$ cat src/rtl/uart_term_pkg.sv
// rtl/uart_term_pkg.sv - shared states and character codes for the line editor
package uart_term_pkg;

  typedef enum logic [2:0] {
    S_BOOT,
    S_PROMPT,
    S_IDLE,
    S_ECHO,
    S_ERASE,
    S_BELL,
    S_NL,
    S_HOLD
  } state_e;

  localparam logic [7:0] CH_CR       = 8'h0D;
  localparam logic [7:0] CH_LF       = 8'h0A;
  localparam logic [7:0] CH_BS       = 8'h08;
  localparam logic [7:0] CH_DEL      = 8'h7F;
  localparam logic [7:0] CH_SP       = 8'h20;
  localparam logic [7:0] CH_BEL      = 8'h07;
  localparam logic [7:0] CH_ESC      = 8'h1B;
  localparam logic [7:0] CH_NAK      = 8'h15;
  localparam logic [7:0] CH_PRINT_LO = 8'h20;
  localparam logic [7:0] CH_PRINT_HI = 8'h7E;

  function automatic logic is_printable(input logic [7:0] b);
    return (b >= CH_PRINT_LO) && (b <= CH_PRINT_HI);
  endfunction

endpackage

$ cat src/rtl/uart_line_editor_line_ram.sv
// rtl/uart_line_editor_line_ram.sv - line buffer, one sync write port and one registered read port
module line_ram #(
  parameter int DEPTH = 64,
  parameter int AW    = 7
) (
  input  logic          clk,
  input  logic          rst_n,
  input  logic          we_i,
  input  logic [AW-1:0] waddr_i,
  input  logic [7:0]    wdata_i,
  input  logic [AW-1:0] raddr_i,
  output logic [7:0]    rdata_o
);

  localparam int            IW      = (DEPTH > 1) ? $clog2(DEPTH) : 1;
  localparam logic [AW-1:0] DEPTH_A = AW'(DEPTH);

  logic [7:0] mem [DEPTH];
  logic [7:0] rdata_q;

  always_ff @(posedge clk) begin
    if (we_i && (waddr_i < DEPTH_A)) begin
      mem[waddr_i[IW-1:0]] <= wdata_i;
    end
  end

  // Out-of-range reads return zero rather than aliasing into the array.
  always_ff @(posedge clk or negedge rst_n) begin
    if (!rst_n) begin
      rdata_q <= 8'h00;
    end else if (raddr_i < DEPTH_A) begin
      rdata_q <= mem[raddr_i[IW-1:0]];
    end else begin
      rdata_q <= 8'h00;
    end
  end

  assign rdata_o = rdata_q;

endmodule

$ cat src/rtl/uart_line_editor.sv
// rtl/uart_line_editor.sv - echoing line editor between RX and TX byte buffers
module uart_line_editor
  import uart_term_pkg::*;
#(
  parameter int         MAX_LEN     = 64,
  parameter int         BOOT_CYCLES = 32768,
  parameter logic [7:0] PROMPT_CH   = 8'h24,
  parameter bit         BELL_EN     = 1'b1,
  parameter int         LEN_W       = $clog2(MAX_LEN + 1)
) (
  input  logic             clk,
  input  logic             rst_n,
  input  logic [7:0]       rx_data,
  input  logic             rx_empty,
  output logic             rx_get,
  output logic [7:0]       tx_data,
  output logic             tx_put,
  input  logic             tx_full,
  output logic             line_valid,
  output logic [LEN_W-1:0] line_len,
  input  logic [LEN_W-1:0] line_rd_addr,
  output logic [7:0]       line_rd_data,
  input  logic             line_ack
);

  localparam logic [LEN_W-1:0] MAX_CUR   = LEN_W'(MAX_LEN);
  localparam logic [LEN_W-1:0] ONE_CUR   = LEN_W'(1);
  localparam logic [31:0]      BOOT_LAST = (BOOT_CYCLES > 0) ? 32'(BOOT_CYCLES - 1) : 32'd0;

  state_e           state_q, state_d;
  logic [1:0]       step_q, step_d;
  logic [LEN_W-1:0] cursor_q, cursor_d;
  logic             kill_q, kill_d;
  logic [7:0]       char_q, char_d;
  logic [31:0]      boot_cnt_q, boot_cnt_d;
  logic             line_valid_q, line_valid_d;
  logic [LEN_W-1:0] line_len_q, line_len_d;
  logic             ram_we;

  always_ff @(posedge clk or negedge rst_n) begin
    if (!rst_n) begin
      state_q      <= S_BOOT;
      step_q       <= 2'd0;
      cursor_q     <= '0;
      kill_q       <= 1'b0;
      char_q       <= 8'h00;
      boot_cnt_q   <= 32'd0;
      line_valid_q <= 1'b0;
      line_len_q   <= '0;
    end else begin
      state_q      <= state_d;
      step_q       <= step_d;
      cursor_q     <= cursor_d;
      kill_q       <= kill_d;
      char_q       <= char_d;
      boot_cnt_q   <= boot_cnt_d;
      line_valid_q <= line_valid_d;
      line_len_q   <= line_len_d;
    end
  end

  // Emit states present tx_data while stalled; step_q only advances on an accepted byte.
  always_comb begin
    state_d      = state_q;
    step_d       = step_q;
    cursor_d     = cursor_q;
    kill_d       = kill_q;
    char_d       = char_q;
    boot_cnt_d   = boot_cnt_q;
    line_valid_d = line_valid_q;
    line_len_d   = line_len_q;
    rx_get       = 1'b0;
    tx_put       = 1'b0;
    tx_data      = 8'h00;
    ram_we       = 1'b0;

    unique case (state_q)
      S_BOOT: begin
        if (boot_cnt_q >= BOOT_LAST) begin
          boot_cnt_d = 32'd0;
          state_d    = S_PROMPT;
        end else begin
          boot_cnt_d = boot_cnt_q + 32'd1;
        end
      end

      S_PROMPT: begin
        tx_data = (step_q == 2'd0) ? PROMPT_CH : CH_SP;
        if (!tx_full) begin
          tx_put = 1'b1;
          if (step_q == 2'd0) begin
            step_d = 2'd1;
          end else begin
            step_d  = 2'd0;
            state_d = S_IDLE;
          end
        end
      end

      S_IDLE: begin
        rx_get = !rx_empty;
        if (!rx_empty) begin
          case (rx_data)
            CH_CR, CH_LF: state_d = S_NL;
            CH_BS, CH_DEL: begin
              if (cursor_q != '0) begin
                state_d = S_ERASE;
                kill_d  = 1'b0;
              end
            end
            CH_NAK: begin
              if (cursor_q != '0) begin
                state_d = S_ERASE;
                kill_d  = 1'b1;
              end
            end
            CH_ESC: ;
            default: begin
              if (is_printable(rx_data)) begin
                if (cursor_q < MAX_CUR) begin
                  state_d = S_ECHO;
                  char_d  = rx_data;
                end else if (BELL_EN) begin
                  state_d = S_BELL;
                end
              end
            end
          endcase
        end
      end

      S_ECHO: begin
        tx_data = char_q;
        if (!tx_full) begin
          tx_put   = 1'b1;
          ram_we   = 1'b1;
          cursor_d = cursor_q + ONE_CUR;
          state_d  = S_IDLE;
        end
      end

      S_ERASE: begin
        tx_data = (step_q == 2'd1) ? CH_SP : CH_BS;
        if (!tx_full) begin
          tx_put = 1'b1;
          if (step_q == 2'd2) begin
            step_d   = 2'd0;
            cursor_d = cursor_q - ONE_CUR;
            // Kill keeps erasing while characters remain after this one.
            if (!(kill_q && (cursor_q > ONE_CUR))) begin
              kill_d  = 1'b0;
              state_d = S_IDLE;
            end
          end else begin
            step_d = step_q + 2'd1;
          end
        end
      end

      S_BELL: begin
        tx_data = CH_BEL;
        if (!tx_full) begin
          tx_put  = 1'b1;
          state_d = S_IDLE;
        end
      end

      S_NL: begin
        tx_data = (step_q == 2'd0) ? CH_CR : CH_LF;
        if (!tx_full) begin
          tx_put = 1'b1;
          if (step_q == 2'd0) begin
            step_d = 2'd1;
          end else begin
            step_d       = 2'd0;
            line_len_d   = cursor_q;
            line_valid_d = 1'b1;
            state_d      = S_HOLD;
          end
        end
      end

      S_HOLD: begin
        if (line_ack) begin
          line_valid_d = 1'b0;
          cursor_d     = '0;
          state_d      = S_PROMPT;
        end
      end

      default: state_d = S_BOOT;
    endcase
  end

  line_ram #(
    .DEPTH(MAX_LEN),
    .AW   (LEN_W)
  ) u_line_ram (
    .clk    (clk),
    .rst_n  (rst_n),
    .we_i   (ram_we),
    .waddr_i(cursor_q),
    .wdata_i(char_q),
    .raddr_i(line_rd_addr),
    .rdata_o(line_rd_data)
  );

  assign line_valid = line_valid_q;
  assign line_len   = line_len_q;

endmodule
$ cat config.mk
export PLATFORM = asap7
export DESIGN_NAME = uart_line_editor
export DESIGN_NICKNAME = d
export VERILOG_FILES = /design/src/rtl/uart_term_pkg.sv /design/src/rtl/uart_line_editor_line_ram.sv /design/src/rtl/uart_line_editor.sv
export SDC_FILE = /design/constraint.sdc
export NUM_CORES = 1
export LEC_CHECK = 0
export ABC_AREA = 1
export CAP_MARGIN = 5
export CORE_ASPECT_RATIO = 1.25
export CORE_MARGIN = 1
export CORE_UTILIZATION = 58
export CORNER = TC
export DETAILED_ROUTE_END_ITERATION = 6
export DONT_BUFFER_PORTS = 1
export PLACE_DENSITY = 0.79
export REMOVE_ABC_BUFFERS = 1
export SYNTH_ARGS = -nofsm -noshare
export SYNTH_HDL_FRONTEND = slang
export SYNTH_HIERARCHICAL = 1
export SYNTH_MINIMUM_KEEP_SIZE = 0
export SYNTH_SLANG_ARGS = --single-unit
$ cat constraint.sdc
# times in ps, capacitances in fF
create_clock -name clk -period 365 [get_ports clk]
set_input_delay 73 -clock clk [delete_from_list [all_inputs] [get_ports clk]]
set_output_delay 73 -clock clk [all_outputs]
set_load 1 [all_outputs]
$ cat asap7_excerpts/config.mk
# Some lines of asap7/config.mk
# A value set with ?= is a default, which the design's own settings replace.
export DONT_USE_CELLS          = *x1p*_ASAP7* *xp*_ASAP7*
export DONT_USE_CELLS          += SDF* ICG*
export IO_PLACER_H             ?= M4
export IO_PLACER_V             ?= M5
export PLACE_DENSITY ?= 0.60
export MIN_ROUTING_LAYER       ?= M2
export MIN_CLK_ROUTING_LAYER   ?= M4
export MAX_ROUTING_LAYER       ?= M7
$ cat asap7_excerpts/tech.lef
# Some lines of asap7/lef/asap7_tech_1x_201209.lef
LAYER M1
  TYPE ROUTING ;
  DIRECTION VERTICAL ;
  PITCH 0.036 ;
  WIDTH 0.018 ;
END M1
LAYER M2
  TYPE ROUTING ;
  DIRECTION HORIZONTAL ;
  WIDTH 0.018 ;
  PITCH 0.045 0.036 ;
END M2
LAYER M3
  TYPE ROUTING ;
  DIRECTION VERTICAL ;
  PITCH 0.036 ;
  WIDTH 0.018 ;
END M3
LAYER M4
  TYPE ROUTING ;
  DIRECTION HORIZONTAL ;
  PITCH 0.048 ;
  WIDTH 0.024 ;
END M4
LAYER M5
  TYPE ROUTING ;
  DIRECTION VERTICAL ;
  PITCH 0.048 ;
  WIDTH 0.024 ;
END M5
LAYER M6
  TYPE ROUTING ;
  DIRECTION HORIZONTAL ;
  PITCH 0.064 ;
  WIDTH 0.032 ;
END M6
LAYER M7
  TYPE ROUTING ;
  DIRECTION VERTICAL ;
  PITCH 0.064 ;
  WIDTH 0.032 ;
  TYPE ROUTING ;
  DIRECTION VERTICAL ;
END M7
# Some lines of asap7/lef/asap7sc7p5t_28_R_1x_220121a.lef
SITE asap7sc7p5t
  CLASS CORE ;
  SIZE 0.054 BY 0.270 ;
END asap7sc7p5t
$ cat asap7_excerpts/setRC.tcl
# Some lines of asap7/setRC.tcl
# Resistance in kohm and capacitance in fF, per um of wire. Final timing uses extracted values instead.
set_layer_rc -layer M2 -resistance 4.62311E-02 -capacitance 1.84542E-01
set_layer_rc -layer M3 -resistance 3.63251E-02 -capacitance 1.53955E-01
set_layer_rc -layer M4 -resistance 2.03083E-02 -capacitance 1.89434E-01
set_layer_rc -layer M5 -resistance 1.93005E-02 -capacitance 1.71593E-01
set_layer_rc -layer M6 -resistance 1.18619E-02 -capacitance 1.76146E-01
set_layer_rc -layer M7 -resistance 1.25311E-02 -capacitance 1.47030E-01
set_wire_rc -signal -resistance 3.23151E-02 -capacitance 1.73323E-01
set_wire_rc -clock -resistance 5.13971E-02 -capacitance 1.44549E-01
$ cat asap7_excerpts/cells.lib
/* Parts of the Liberty data used for synthesis and timing (excerpt, values as in the source). It
   holds, for a selection of cell families, the type with the most instances after synthesis of run
   1. Some cells of the worst setup path after synthesis of run 1 are included. Delay tables are
   given for some arcs of that path, cut to the rows and columns near its slews and loads. Where
   several tables fit an arc's edges, the slowest sets its delay; tables that set no delay on this
   path are left out. All files have the units and conditions of the first. Other cells, attributes
   and tables are omitted. */
/* asap7/lib/NLDM/asap7sc7p5t_AO_RVT_TT_nldm_211120.lib.gz */
library (asap7sc7p5t_AO_RVT_TT_nldm_211120) {
  delay_model : table_lookup;
  capacitive_load_unit (1,ff);
  leakage_power_unit : "1pW";
  time_unit : "1ps";
  voltage_unit : "1V";
  input_threshold_pct_fall : 50;
  input_threshold_pct_rise : 50;
  nom_temperature : 25;
  nom_voltage : 0.7;
  output_threshold_pct_fall : 50;
  output_threshold_pct_rise : 50;
  slew_lower_threshold_pct_fall : 10;
  slew_lower_threshold_pct_rise : 10;
  slew_upper_threshold_pct_fall : 90;
  slew_upper_threshold_pct_rise : 90;
  operating_conditions (PVT_0P7V_25C) {
    process : 1;
    temperature : 25;
    voltage : 0.7;
  }
  cell (AOI21x1_ASAP7_75t_R) {
    area : 0.11664;
    leakage_power () {
      value : 126.959;
    }
    pin (Y) {
      direction : output;
      function : "(!A1 * !B) + (!A2 * !B)";
      max_capacitance : 23.04;
    }
    pin (A1) {
      direction : input;
      capacitance : 1.11252;
      rise_capacitance : 1.09883;
      fall_capacitance : 1.11252;
    }
    pin (A2) {
      direction : input;
      capacitance : 0.963289;
      rise_capacitance : 0.963289;
      fall_capacitance : 0.962465;
    }
    pin (B) {
      direction : input;
      capacitance : 1.13437;
      rise_capacitance : 1.13437;
      fall_capacitance : 1.1324;
    }
  }
}
/* asap7/lib/NLDM/asap7sc7p5t_INVBUF_RVT_TT_nldm_220122.lib.gz */
library (asap7sc7p5t_INVBUF_RVT_TT_nldm_211120) {
  lu_table_template (delay_template_7x7_x1) {
    variable_1 : input_net_transition;
    variable_2 : total_output_net_capacitance;
  }
  cell (BUFx12f_ASAP7_75t_R) {
    area : 0.26244;
    pin (Y) {
      direction : output;
      function : "A";
      max_capacitance : 368.64;
      timing () {
        related_pin : "A";
        timing_sense : positive_unate;
        timing_type : combinational;
        cell_rise (delay_template_7x7_x1) {
          index_1 ("10, 20");
          index_2 ("5.76, 11.52, 23.04");
          values ( \
            "16.961, 19.547, 24.0485", \
            "20.194, 22.7676, 27.2723" \
          );
        }
      }
    }
    pin (A) {
      direction : input;
      capacitance : 2.34288;
      rise_capacitance : 2.34288;
      fall_capacitance : 2.34141;
    }
  }
}
/* asap7/lib/NLDM/asap7sc7p5t_OA_RVT_TT_nldm_211120.lib.gz */
library (asap7sc7p5t_OA_RVT_TT_nldm_211120) {
  lu_table_template (delay_template_7x7_x1) {
    variable_1 : input_net_transition;
    variable_2 : total_output_net_capacitance;
  }
  cell (OA21x2_ASAP7_75t_R) {
    area : 0.10206;
    leakage_power () {
      value : 177.822;
    }
    pin (Y) {
      direction : output;
      function : "(A1 * B) + (A2 * B)";
      max_capacitance : 92.16;
      timing () {
        related_pin : "B";
        timing_sense : positive_unate;
        timing_type : combinational;
        when : "(A1 * !A2)";
        cell_rise (delay_template_7x7_x1) {
          index_1 ("5, 10, 20");
          index_2 ("1.44, 2.88");
          values ( \
            "21.7928, 25.4705", \
            "22.9436, 26.6196", \
            "25.2324, 28.9025" \
          );
        }
      }
    }
    pin (A1) {
      direction : input;
      capacitance : 0.554684;
      rise_capacitance : 0.547145;
      fall_capacitance : 0.554684;
    }
    pin (A2) {
      direction : input;
      capacitance : 0.584891;
      rise_capacitance : 0.583924;
      fall_capacitance : 0.584891;
    }
    pin (B) {
      direction : input;
      capacitance : 0.572654;
      rise_capacitance : 0.572654;
      fall_capacitance : 0.565111;
    }
  }
}
/* asap7/lib/NLDM/asap7sc7p5t_SEQ_RVT_TT_nldm_220123.lib */
library (asap7sc7p5t_SEQ_RVT_TT_nldm_220123) {
  lu_table_template (delay_template_7x7) {
    variable_1 : input_net_transition;
    variable_2 : total_output_net_capacitance;
  }
  cell (DFFASRHQNx1_ASAP7_75t_R) {
    area : 0.37908;
    pin (QN) {
      direction : output;
      function : "IQN";
      max_capacitance : 46.08;
      timing () {
        related_pin : "CLK";
        timing_sense : non_unate;
        timing_type : rising_edge;
        cell_rise (delay_template_7x7) {
          index_1 ("5, 10");
          index_2 ("2.88, 5.76");
          values ( \
            "65.0016, 79.1087", \
            "66.7304, 80.8384" \
          );
        }
      }
    }
    pin (CLK) {
      direction : input;
      capacitance : 0.462899;
      rise_capacitance : 0.462899;
      fall_capacitance : 0.461096;
    }
    pin (D) {
      direction : input;
      capacitance : 0.561679;
      rise_capacitance : 0.561679;
      fall_capacitance : 0.558755;
    }
    pin (RESETN) {
      direction : input;
      capacitance : 0.73979;
      rise_capacitance : 0.73979;
      fall_capacitance : 0.737324;
    }
    pin (SETN) {
      direction : input;
      capacitance : 1.07945;
      rise_capacitance : 1.07724;
      fall_capacitance : 1.07945;
    }
    ff (IQN,IQNN) {
      clear : "!SETN";
      clocked_on : "CLK";
      next_state : "!D";
      preset : "!RESETN";
    }
  }
  cell (DFFHQNx1_ASAP7_75t_R) {
    area : 0.2916;
    leakage_power () {
      value : 229.737;
    }
    pin (QN) {
      direction : output;
      function : "IQN";
      max_capacitance : 46.08;
    }
    pin (CLK) {
      direction : input;
      capacitance : 0.474736;
      rise_capacitance : 0.474467;
      fall_capacitance : 0.474736;
    }
    pin (D) {
      direction : input;
      capacitance : 0.558822;
      rise_capacitance : 0.558822;
      fall_capacitance : 0.555706;
    }
    ff (IQN,IQNN) {
      clocked_on : "CLK";
      next_state : "!D";
    }
  }
}
/* asap7/lib/NLDM/asap7sc7p5t_SIMPLE_RVT_TT_nldm_211120.lib.gz */
library (asap7sc7p5t_SIMPLE_RVT_TT_nldm_211120) {
  lu_table_template (delay_template_7x7_x1) {
    variable_1 : input_net_transition;
    variable_2 : total_output_net_capacitance;
  }
  cell (AND3x2_ASAP7_75t_R) {
    area : 0.10206;
    pin (Y) {
      direction : output;
      function : "(A * B * C)";
      max_capacitance : 92.16;
      timing () {
        related_pin : "A";
        timing_sense : positive_unate;
        timing_type : combinational;
        cell_rise (delay_template_7x7_x1) {
          index_1 ("10, 20, 40");
          index_2 ("1.44, 2.88, 5.76");
          values ( \
            "28.2226, 32.5626, 39.611", \
            "31.0709, 35.2807, 42.2934", \
            "36.7671, 40.9843, 48.0089" \
          );
        }
      }
    }
    pin (A) {
      direction : input;
      capacitance : 0.590458;
      rise_capacitance : 0.589166;
      fall_capacitance : 0.590458;
    }
    pin (B) {
      direction : input;
      capacitance : 0.550805;
      rise_capacitance : 0.550805;
      fall_capacitance : 0.539369;
    }
    pin (C) {
      direction : input;
      capacitance : 0.584114;
      rise_capacitance : 0.584114;
      fall_capacitance : 0.571866;
    }
  }
  cell (NAND2x1_ASAP7_75t_R) {
    area : 0.08748;
    leakage_power () {
      value : 91.2355;
    }
    pin (Y) {
      direction : output;
      function : "(!A) + (!B)";
      max_capacitance : 46.08;
      timing () {
        related_pin : "B";
        timing_sense : negative_unate;
        timing_type : combinational;
        cell_rise (delay_template_7x7_x1) {
          index_1 ("10, 20, 40");
          index_2 ("0.72, 1.44");
          values ( \
            "10.162, 13.1686", \
            "13.3084, 16.7799", \
            "17.7759, 22.5123" \
          );
        }
      }
    }
    pin (A) {
      direction : input;
      capacitance : 0.990183;
      rise_capacitance : 0.990183;
      fall_capacitance : 0.953971;
    }
    pin (B) {
      direction : input;
      capacitance : 0.990331;
      rise_capacitance : 0.988843;
      fall_capacitance : 0.990331;
    }
  }
  cell (NAND2x2_ASAP7_75t_R) {
    area : 0.1458;
    pin (Y) {
      direction : output;
      function : "(!A) + (!B)";
      max_capacitance : 92.16;
      timing () {
        related_pin : "B";
        timing_sense : negative_unate;
        timing_type : combinational;
        cell_fall (delay_template_7x7_x1) {
          index_1 ("10, 20");
          index_2 ("5.76, 11.52, 23.04");
          values ( \
            "14.6821, 22.9604, 39.4887", \
            "17.8812, 26.0806, 42.7069" \
          );
        }
      }
    }
    pin (A) {
      direction : input;
      capacitance : 1.92205;
      rise_capacitance : 1.92205;
      fall_capacitance : 1.84754;
    }
    pin (B) {
      direction : input;
      capacitance : 2.03952;
      rise_capacitance : 2.03814;
      fall_capacitance : 2.03952;
    }
  }
  cell (NOR2x1_ASAP7_75t_R) {
    area : 0.08748;
    leakage_power () {
      value : 82.0628;
    }
    pin (Y) {
      direction : output;
      function : "(!A * !B)";
      max_capacitance : 46.08;
    }
    pin (A) {
      direction : input;
      capacitance : 1.00136;
      rise_capacitance : 0.963743;
      fall_capacitance : 1.00136;
    }
    pin (B) {
      direction : input;
      capacitance : 1.01718;
      rise_capacitance : 1.01718;
      fall_capacitance : 1.01471;
    }
  }
}
# Use of the excerpt's cells after synthesis of run 1
[synth_cell_usage]
columns = ["cell_type", "count", "total_area_um2"]
rows = [
  ["NAND2x1", 748, 65.435],
  ["DFFHQNx1", 512, 149.299],
  ["OA21x2", 505, 51.540],
  ["NOR2x1", 315, 27.556],
  ["AOI21x1", 297, 34.642],
  ["NAND2x2", 68, 9.914],
  ["DFFASRHQNx1", 52, 19.712],
  ["BUFx12f", 5, 1.312],
  ["AND3x2", 2, 0.204],
  ["types not in the excerpt (33)", 766, 74.548],
  ["all cells", 3270, 434.163],
]

# Slew, load and delay along the worst setup path after synthesis of run 1
# Ideal clock, no wire load.
[synth_path_start]
path_kind = "reg-to-reg"
launch_clk_at_ps = 0.0
[synth_path_arcs]
columns = ["cell_type", "arc", "edges", "in_slew_ps", "fanout", "output_load_fF", "arc_delay_ps"]
rows = [
  ["DFFASRHQNx1", "CLK->QN", "rise->rise", 0.0, 4, 5.47, 76.0],
  ["BUFx2", "A->Y", "rise->rise", 60.9, 10, 5.98, 41.5],
  ["AND3x1", "B->Y", "rise->rise", 30.9, 3, 2.65, 37.7],
  ["AND3x4", "B->Y", "rise->rise", 29.3, 4, 2.36, 32.4],
  ["AND3x2", "A->Y", "rise->rise", 13.7, 1, 2.34, 32.0],
  ["BUFx12f", "A->Y", "rise->rise", 18.8, 6, 12.53, 22.8],
  ["BUFx12f", "A->Y", "rise->rise", 14.9, 10, 9.19, 20.1],
  ["NAND2x2", "B->Y", "rise->fall", 12.2, 6, 6.18, 16.0],
  ["BUFx6f", "A->Y", "fall->fall", 28.1, 10, 6.63, 26.5],
  ["NAND2x1", "B->Y", "fall->rise", 12.7, 1, 0.57, 10.4],
  ["OA21x2", "B->Y", "rise->rise", 16.8, 1, 0.56, 22.2],
]
[synth_path_end]
arrival_ps = 337.5
required_ps = 347.0
setup_slack_ps = 9.5

==> results of run 1 <==
-- what timing repair did --
| item | CTS | global route |
|---|---|---|
| gates cloned | 0 | 8 |
| setup buffers | 10 | 4 |
| hold buffers | 20 | 0 |
| setup endpoints to repair | 7 | 153 |
| hold endpoints to repair | 68 | 0 |
| gates resized for setup | 14 | 11 |
| pin swaps | 5 | 31 |
-- where the power goes --
group	switching, uW	leakage (uW)	internal (uW)	total [uW]
registers	2.20	0.117	1770	1770
clock network	643	0.0171	604	1250
logic	210	0.284	86.4	297
total	855	0.418	2460	3310
-- metal layers --
metal	up-vias	share of wire
M7	-	0
M6	0	0
M5	0	0.017
M4	120	0.086
M3	1497	0.53
M2	15470	0.36
M1	10520	-
-- cell families after synthesis --
logic type | count (synthesis) | share of synthesized area
compound gates | 1111 | 0.2795
buf+inv | 364 | 0.07015
other cells | 2 | 0.0002015
simple gates | 1219 | 0.2572
xor+xnor | 10 | 0.003694
flops | 564 | 0.3893
-- synthesized netlist by cell type, types with 18 or more instances --
master,count,area (um^2)
INVx1,99,4.330
NAND2x1,748,65.44
AOI21x1,297,34.64
NOR2x1,315,27.56
DFFASRHQNx1,52,19.71
AO21x1,49,4.287
DFFHQNx1,512,149.3
OA21x2,505,51.54
BUFx2,99,7.217
OAI21x1,242,28.23
AND2x2,18,1.575
AND3x1,47,4.112
BUFx6f,51,7.436
NAND2x2,68,9.914
BUFx3,78,6.823
-- critical path, stage by stage, from the launching register on --
cell and delay, ps:
DFFASRHQNx1 67, BUFx3 27, NOR2x2 13, AND3x2 35, AND3x2 37, AND3x1 30, BUFx6f 31, NAND2x2 38
NAND2x1 24, OA21x2 24
-- worst paths after layout --
path	startpoint	endpoint	cells past startpoint
setup reg to reg	state_q[0]$_DFFE_PN0P_	u_line_ram/mem[34][1]$_DFFE_PP_	9
hold reg to reg	boot_cnt_q[6]$_DFFE_PN0P_	boot_cnt_q[6]$_DFFE_PN0P_	1
min in group asynchronous	rst_n	boot_cnt_q[4]$_DFFE_PN0P_	1
max in group asynchronous	rst_n	line_len[2]$_DFFE_PN0P_	1
hold / removal	line_rd_addr[4]	u_line_ram/rdata_o[5]$_DFF_PN0_	4
setup / recovery	state_q[0]$_DFFE_PN0P_	u_line_ram/mem[34][1]$_DFFE_PP_	9
-- layout make-up --
type                       count  area [um^2]  area share
clock buffer                  41        10.35     0.02331
clock inverter                12        1.210    0.002725
inverter                     109        5.511     0.01241
multi-input combinational   2348        235.6      0.5304
sequential                   564        169.0      0.3805
tap                          224        6.532     0.01471
tie                           52        2.274    0.005121
timing repair buffer         116        13.68     0.03079
-- cells in the final DEF, fill, tap and decap left out, types with 52 or more instances in the layout --
cell type and count:
OA21x2 505, NAND2x2 69, NAND2x1 755, DFFASRHQNx1 52
DFFHQNx1 512, AOI21x1 297, TIEHIx1 52, INVx1 85
NOR2x1 315, OAI21x1 242
-- state kept, by name, indices dropped and copies added (netlist names) --
signal              cells
boot_cnt_q             15
char_q                  8
cursor_q                7
kill_q                  1
line_len                7
line_valid              1
state_q                 3
step_q                  2
u_line_ram/mem        512
u_line_ram/rdata_o      8
-- per-stage QoR --
stage	worst slack, ps	power (uW)	util	hold WS, ps	TNS (ps)
2_1_floorplan	-219.6	2037	-	51.84	-30953
3_3_place_gp	18.43	2116	0.5801	52.84	0
3_5_place_dp	9.430	2118	0.5801	52.94	0
4_1_cts	-1.215	3317	0.5996	0.7463	-2.075
5_1_grt	-8.688	3374	0.6017	1.638	-57.23
6_report	1.472	3314	0.6017	6.024	0
==> results.py, run 1 <==
metrics = {
    "clock_tree": {
        "clockBufferDepth": 3,
        "cts_tree": "built",
        "numCtsBuffers": 29,
        "cts_root_buf": "BUFx8",
        "clk_pin_slew_ps": 19,
        "cts.sinks": 564,
        "clock_latency_ps": 105,
        "cts_max_level": 1,
    },
    "yosys": {
        "yosysSeqAreaShare": 0.3893,
        "synth_flop_cell": "DFFHQNx1",
        "synth_async_sr_flop_share": 0.09220,
        "ys_types": 42,
        "ys_seq_elements": 564,
        "avgSynthCellArea_um2": 0.1328,
        "syn_area_um2": 434.2,
        "syn_inst": 3270,
        "yosysWarnings": 33,
    },
    "cells_and_area": {
        "fin_nets": 3240,
        "nFillCells": 3565,
        "antenna-diode-count": 0,
        "fin_cells": 3466,
        "postLayoutCellArea_um2": 444.1,
        "areaGrowthSynthToFinish_pct": 2.297,
        "drive_gt1_frac": 0.2505,
    },
    "global_routing": {
        "grt_max_degree": 66,
        "overflow": 0,
        "use_m4": 0.02175,
        "grt_pass1_wl_um": 13600,
        "top_usage_layer": "M2",
        "groute.layer.m3.usage": 0.2675,
        "grt_use_total": 0.1213,
        "use_m2": 0.2781,
        "grt_pass1_vias": 24860,
    },
    "power": {
        "p_leak_uw": 0.4180,
        "ir_worst_vdd_uv": 5317,
        "p_per_area_nw_per_um2": 7461,
    },
    "die": {
        "initial_core_util": 0.5882,
        "rows": 112,
        "die_height_um": 32.59,
        "die_area_um2": 862.7,
        "core_um2": 738.1,
        "io_pins": 46,
        "die_w_um": 26.47,
    },
    "critical_path": {
        "critical_path_class": "register to register",
        "crit_fanout": 16,
        "start_kind": "register",
        "worstPathRequired_ps": 449,
        "reg2reg_slack_ps": 1,
        "cp-end-kind": "register",
        "arrival_ps": 448,
    },
    "drt": {
        "wl_per_cell_um": 2.586,
        "vias_per_cell": 7.964,
        "wl_m4_um": 774,
        "ant_nets": 0,
        "wl_m3_um": 4778,
        "drtIter0Drc": 477,
        "firstDrtPassIters": 4,
        "vias": 27600,
        "drt-total-wl_um": 8962,
        "drt_drc_violations_left": 0,
        "m2Wirelength_um": 3252,
    },
    "flow_run": {
        "cap_violations": 0,
    },
    "status": {
        "status": "finished clean",
    },
    "sta": {
        "tightest_slew_ps": 261.0,
        "finalHoldViolCount": 0,
        "drv_slew": 0,
        "rsz0062_at_grt": "yes",
        "post-route-period-util": 0.9960,
        "slew-limit-headroom": 0.1845,
        "setup_viol": 0,
        "clock_skew_ps": 13.60,
        "period_needed_ps": 363.5,
        "clock.fmax_ghz": 2.751,
    },
    "placement": {
        "dp_cells": 3371,
        "dp_hpwl_um": 5862,
        "post_dp_cell_area_um2": 428.2,
        "globalplace.congestion": 0.6105,
        "io_buffer_count": 0,
    },
    "hold_path": {
        "hold_path_class": "primary input to register",
    },
}
Note: power is estimated with default switching activity, not from simulation.
==> run 2, diff against run 1 <==
- CORE_UTILIZATION: 58 -> 64
- PLACE_DENSITY: 0.79 -> 0.82
- clock period: 365 -> 380 ps (I/O delays scaled with it)
==> run 2 against run 1 <==
  * Sequential cell count stayed put
  * Global-route usage is 1.2 points higher
  * Hold slack better by 1.9 ps
  * Final cell count is 0.46% lower
  * Critical path depth is 3 lower
  * Utilization is 6.0 points higher
  * Design area is 0.11% lower
  * Via count is 0.96% lower
  * Setup slack worse by 0.74 ps
  * Sequential share of layout area hardly changed
==> results.py, run 2 (synthesis gave the netlist of run 1 again) <==
metrics = {
    "status": {
        "status": "finished clean",
    },
    "clock_tree": {
        "cts_root_buf": "BUFx8",
        "cts_max_level": 1,
        "clk_pin_slew_ps": 19,
        "numCtsBuffers": 29,
        "clock_latency_ps": 105,
        "clockBufferDepth": 3,
        "cts_tree": "built",
        "cts.sinks": 564,
    },
    "critical_path": {
        "worstPathRequired_ps": 304,
        "reg2reg_slack_ps": 10,
        "reg2reg_to": "u_line_ram/mem[43][7]$_DFFE_PP_",
        "r2r_cells": 9,
        "start_kind": "register",
        "cp-end-kind": "primary output",
        "critical_path_class": "register to primary output",
        "rr_startpoint": "state_q[0]$_DFFE_PN0P_",
        "crit_fanout": 7,
        "arrival_ps": 303,
    },
    "placement": {
        "post_dp_cell_area_um2": 427.5,
        "dp_cells": 3359,
        "dp_hpwl_um": 5823,
        "dp_slack_ps": 24.57,
        "io_buffer_count": 0,
        "globalplace.congestion": 0.6114,
    },
    "die": {
        "die_area_um2": 787.2,
        "core_um2": 670.8,
        "die_w_um": 25.30,
        "rows": 107,
        "io_pins": 46,
        "die_height_um": 31.12,
        "initial_core_util": 0.6472,
    },
    "sta": {
        "finalHoldViolCount": 0,
        "period_needed_ps": 379.3,
        "slew-limit-headroom": 0.2414,
        "clock.fmax_ghz": 2.637,
        "setup_viol": 0,
        "layout_setup_ws_ps": 0.7286,
        "drv_slew": 0,
        "post-route-period-util": 0.9981,
        "rsz0062_at_grt": "yes",
        "clock_skew_ps": 13.83,
        "tightest_slew_ps": 242.7,
    },
    "global_routing": {
        "grt_use_total": 0.1330,
        "grt_pass1_wl_um": 13610,
        "grt_max_degree": 65,
        "overflow": 0,
        "grt_pass1_vias": 24900,
    },
    "hold_path": {
        "holdPathStages": 4,
        "holdPathEnd": "kill_q$_DFFE_PN0P_",
        "hold_path_class": "primary input to register",
        "hp-start": "rx_data[2]",
    },
    "drt": {
        "firstDrtPassIters": 6,
        "vias": 27340,
        "wl_per_cell_um": 2.556,
        "wl_m4_um": 811,
        "drt_drc_violations_left": 0,
        "drt-total-wl_um": 8817,
        "vias_per_cell": 7.924,
        "drtIter0Drc": 479,
        "wl_m3_um": 4642,
        "m2Wirelength_um": 3226,
        "ant_nets": 0,
    },
    "cells_and_area": {
        "fin_nets": 3234,
        "layout_common_cells": "NAND2x1 (748), DFFHQNx1 (512), OA21x2 (505)",
        "regArea_um2": 169.0,
        "antenna-diode-count": 0,
        "drive_gt1_frac": 0.2497,
        "postLayoutCellArea_um2": 443.6,
        "nFillCells": 3352,
        "fin_cells": 3450,
        "areaGrowthSynthToFinish_pct": 2.183,
        "multi_input_area_um2": 234.6,
        "mostFrequentLayoutCell": "NAND2x1",
        "largest_register_ffs": 512,
    },
    "flow_run": {
        "cap_violations": 0,
    },
    "power": {
        "p_leak_uw": 0.4187,
        "p_per_area_nw_per_um2": 7364,
        "ir_worst_vdd_uv": 3624,
    },
}
-- run 2: cell count changes in the layout (fill, tap and decap cells not counted), moves of 3 or more --
cell | before | now
BUFx10 | 7 | 10
BUFx3 | 49 | 53
BUFx6f | 39 | 36
INVx1 | 85 | 88
INVx3 | 13 | 7
INVx5 | 0 | 4
NAND2x1 | 755 | 748
-- run 2: what timing repair did --
| action | CTS | global route |
|---|---|---|
| pin swaps | 1 | 6 |
| setup endpoints to repair | 6 | 12 |
| endpoints found under the hold margin | 68 | 1 |
| setup buffers | 6 | 11 |
| hold buffers | 20 | 1 |
| gates resized for setup | 6 | 7 |
-- run 2: through the flow --
stage                     hold WS, ps  utilization  TNS (ps)  total power (uW)
after floorplan                 54.84            -    -23597              1957
after global routing            1.107       0.6613    -41.24              3328
final                           7.886       0.6613         0              3267
after detailed placement        56.10       0.6373         0              2033
after global placement          56.34       0.6373         0              2031
after CTS                       2.629       0.6595         0              3273
-- run 2: layout make-up --
type,count,share of cell area
clock buffers,42,0.02636
clock inverters,11,0.002235
inverters,109,0.01216
multi-input cells,2340,0.5288
flip-flops and latches,564,0.3810
well taps,214,0.01407
tie cells,52,0.005127
repair buffers,118,0.03027
-- run 2: critical path: stages, from the launching register on --
cell,delay (ps)
DFFASRHQNx1,67
BUFx6f,29
BUFx6f,21
INVx8,8
AO21x1,23
AND3x1,32
NOR2x1,17
-- run 2: metal layers --
layer  track usage  vias up  part of all wire
M6               0        0                 0
M2          0.3100    15250              0.37
M3          0.2964     1501              0.53
M7               0        -                 0
M5         0.01654        0             0.016
M1               -    10500                 -
M4         0.01774       90             0.092
-- run 2: how the worst max path moves through the flow --
stage                      startpoint                               to  slack [ps]  cells after the start
3_3_place_gp          line_rd_addr[0]  u_line_ram/rdata_o[5]$_DFF_PN0_          22                     10
2_1_floorplan         line_rd_addr[0]  u_line_ram/rdata_o[2]$_DFF_PN0_        -208                      8
6_report       state_q[1]$_DFFE_PN0P_                           tx_put         0.7                      6
3_5_place_dp          line_rd_addr[0]  u_line_ram/rdata_o[7]$_DFF_PN0_          25                     10
5_1_grt        state_q[1]$_DFFE_PN0P_                           tx_put         -10                      6
4_1_cts        state_q[2]$_DFFE_PN0P_                           tx_put         0.4                      6
-- run 2: power breakdown --
group / leakage [uW] / total (uW) / switching (uW) / internal [uW]
combinational: 0.282 / 284 / 201 / 83.0
sequential: 0.117 / 1700 / 2.25 / 1700
clock: 0.0194 / 1280 / 618 / 665
==> run 3, diff against run 2 <==
- REMOVE_ABC_BUFFERS: 1 -> default
==> run 3 against run 2 <==
  * The flow now finishes with violations (slew limit)
  * Sequential share of layout area up 0.31 points
  * Combinational power down 4%
  * Clock power down 5%
  * Critical path depth up 6
  * Via count up 0.44%
  * First-iteration DRC count down 10%
  * Setup slack better by 0.77 ps
  * Non-clock buffer count down 31
  * Final cell count down 0.87%
  * Critical path type is now primary input to register
==> results.py, run 3 (synthesis gave the netlist of run 1 again) <==
metrics = {
    "critical_path": {
        "crit_family": "buffers and inverters",
        "crit_fanout": 101,
        "worstPathRequired_ps": 469,
        "cp_num_buf_inv": 5,
        "critical_path.most_common_cell": "AOI21x1",
        "arrival_ps": 468,
        "cp_slowest_stage_delay_ps": 34,
        "crit_chain": "BUFx24 -> INVx11 -> BUFx4f -> BUFx24 -> AOI21x1 -> NAND2x1 -> AOI21x1 -> OAI21x1 -> AOI21x1 -> OAI21x1 -> AOI21x1 -> BUFx2",
        "slowest_stage": "INVx11",
        "reg2reg_slack_ps": 5,
        "critical_path_class": "primary input to register",
        "cp-end-kind": "register",
        "start_kind": "primary input",
    },
    "sta": {
        "clock_skew_ps": 16.55,
        "rsz0062_at_grt": "yes",
        "period_needed_ps": 378.5,
        "finalHoldViolCount": 0,
        "tightest_slew_ps": 479.5,
        "setup_viol": 0,
        "drv_slew": 218,
        "slew-limit-headroom": -0.4985,
        "clock.fmax_ghz": 2.642,
        "post-route-period-util": 0.9961,
    },
    "power": {
        "combPwrFrac": 0.086,
        "p_int_uw": 2408,
        "ir_worst_vdd_uv": 4191,
        "p_switching_uw": 790.3,
        "clkPwrFrac": 0.383,
        "p_per_area_nw_per_um2": 7270,
        "power_uw": 3199,
        "p_leak_uw": 0.4123,
        "swShare": 0.2470,
        "seqPwrFrac": 0.532,
    },
    "clock_tree": {
        "cts_tree": "built",
        "clock_latency_ps": 109,
        "cts.sinks": 564,
        "cts_root_buf": "BUFx8",
        "clockBufferDepth": 3,
        "cts_max_level": 1,
        "numCtsBuffers": 29,
        "clk_pin_slew_ps": 19,
    },
    "die": {
        "initial_core_util": 0.6472,
        "core_um2": 670.8,
        "io_pins": 46,
        "die_height_um": 31.12,
        "rows": 107,
        "die_w_um": 25.30,
        "die_area_um2": 787.2,
    },
    "cells_and_area": {
        "postLayoutCellArea_um2": 440.1,
        "regArea_um2": 169.0,
        "antenna-diode-count": 0,
        "areaGrowthSynthToFinish_pct": 1.357,
        "drive_gt1_frac": 0.2433,
        "largest_register_ffs": 512,
        "nFillCells": 3317,
        "mostFrequentLayoutCell": "NAND2x1",
        "layout_common_cells": "NAND2x1 (748), DFFHQNx1 (512), OA21x2 (505)",
        "fin_nets": 3203,
        "multi_input_area_um2": 234.8,
    },
    "hold_path": {
        "hold_path_class": "primary input to register",
    },
    "global_routing": {
        "grt_pass1_vias": 25150,
        "grt_use_total": 0.1305,
        "overflow": 0,
        "grt_pass1_wl_um": 13420,
        "grt_max_degree": 264,
    },
    "placement": {
        "globalplace.congestion": 0.6040,
        "post_dp_cell_area_um2": 424.1,
        "io_buffer_count": 0,
        "dp_hpwl_um": 5498,
    },
    "drt": {
        "vias": 27460,
        "ant_nets": 0,
        "vias_per_cell": 8.028,
        "drt-total-wl_um": 8758,
        "firstDrtPassIters": 4,
        "wl_per_cell_um": 2.561,
        "drtIter0Drc": 430,
        "drt_drc_violations_left": 0,
    },
    "status": {
        "status": "finished, violations left",
        "violations": "slew limit",
    },
    "flow_run": {
        "cap_violations": 0,
    },
}
run 3: changes by cell type in the layout (fill, tap and decap cells not counted), moves of 3 or more:
cell	change
BUFx3	-13
BUFx4f	+3
BUFx6f	-19
INVx5	-3
run 3: path summary, 6_finish.rpt:
kind	startpoint	end	cells past startpoint
max	line_rd_addr[0]	u_line_ram/rdata_o[7]$_DFF_PN0_	12
min	rx_data[3]	char_q[3]$_DFFE_PN0P_	3
max reg2reg	state_q[1]$_DFFE_PN0P_	u_line_ram/mem[60][2]$_DFFE_PP_	9
min reg2reg	boot_cnt_q[6]$_DFFE_PN0P_	boot_cnt_q[6]$_DFFE_PN0P_	1
max in group asynchronous	rst_n	u_line_ram/rdata_o[6]$_DFF_PN0_	1
min in group asynchronous	rst_n	step_q[1]$_DFFE_PN0P_	1
run 3: area by class of cell:
type                    instances  area share
multi-input cells            2340      0.5336
flip-flops and latches        564      0.3841
clock buffers                  43     0.02475
repair buffers                 87     0.02386
well taps                     214     0.01418
inverters                     109     0.01229
tie cells                      52    0.005169
clock inverters                11    0.002120
run 3: layer usage:
metal  global-route usage  wire [um]  vias up
M1                      -          -    10440
M2                 0.2981       3136    15450
M3                 0.2956       4676     1467
M4                0.01930        823      103
M5                0.01441        118        2
M6                      0          3        0
M7                      0          0        -
run 3: repair_timing:
action	CTS	global route
pin swaps	1	8
endpoints found under the hold margin	69	0
gates resized for setup	9	10
gates cloned	0	1
hold buffers	18	0
setup buffers	4	10
endpoints found under the setup margin	6	13
run 3: worst min-delay path, stage by stage:
cell and delay, ps:
INVx1 15, NOR2x1 15, AO21x1 19
run 3: stage by stage:
step           setup TNS (ps)  hold WS, ps  utilization  setup slack [ps]  cells
2_1_floorplan               0        54.84            -             24.49   3320
3_3_place_gp                0        55.84       0.6322             19.71   3332
3_5_place_dp                0        55.88       0.6322             9.069   3332
4_1_cts                     0       0.5191       0.6526            0.4410   3408
5_1_grt                -2.256        3.491       0.6560            -1.213   3420
6_report                    0        3.144       0.6560             1.498   3420
run 3: power groups by stage:
stage / clock, uW / combinational [uW] / sequential [uW]
global route: 1270 / 281 / 1700
floorplan: 0 / 250 / 1760
finish: 1220 / 274 / 1700
CTS: 1230 / 235 / 1700
global placement: 0 / 222 / 1760
detailed placement: 0 / 224 / 1760
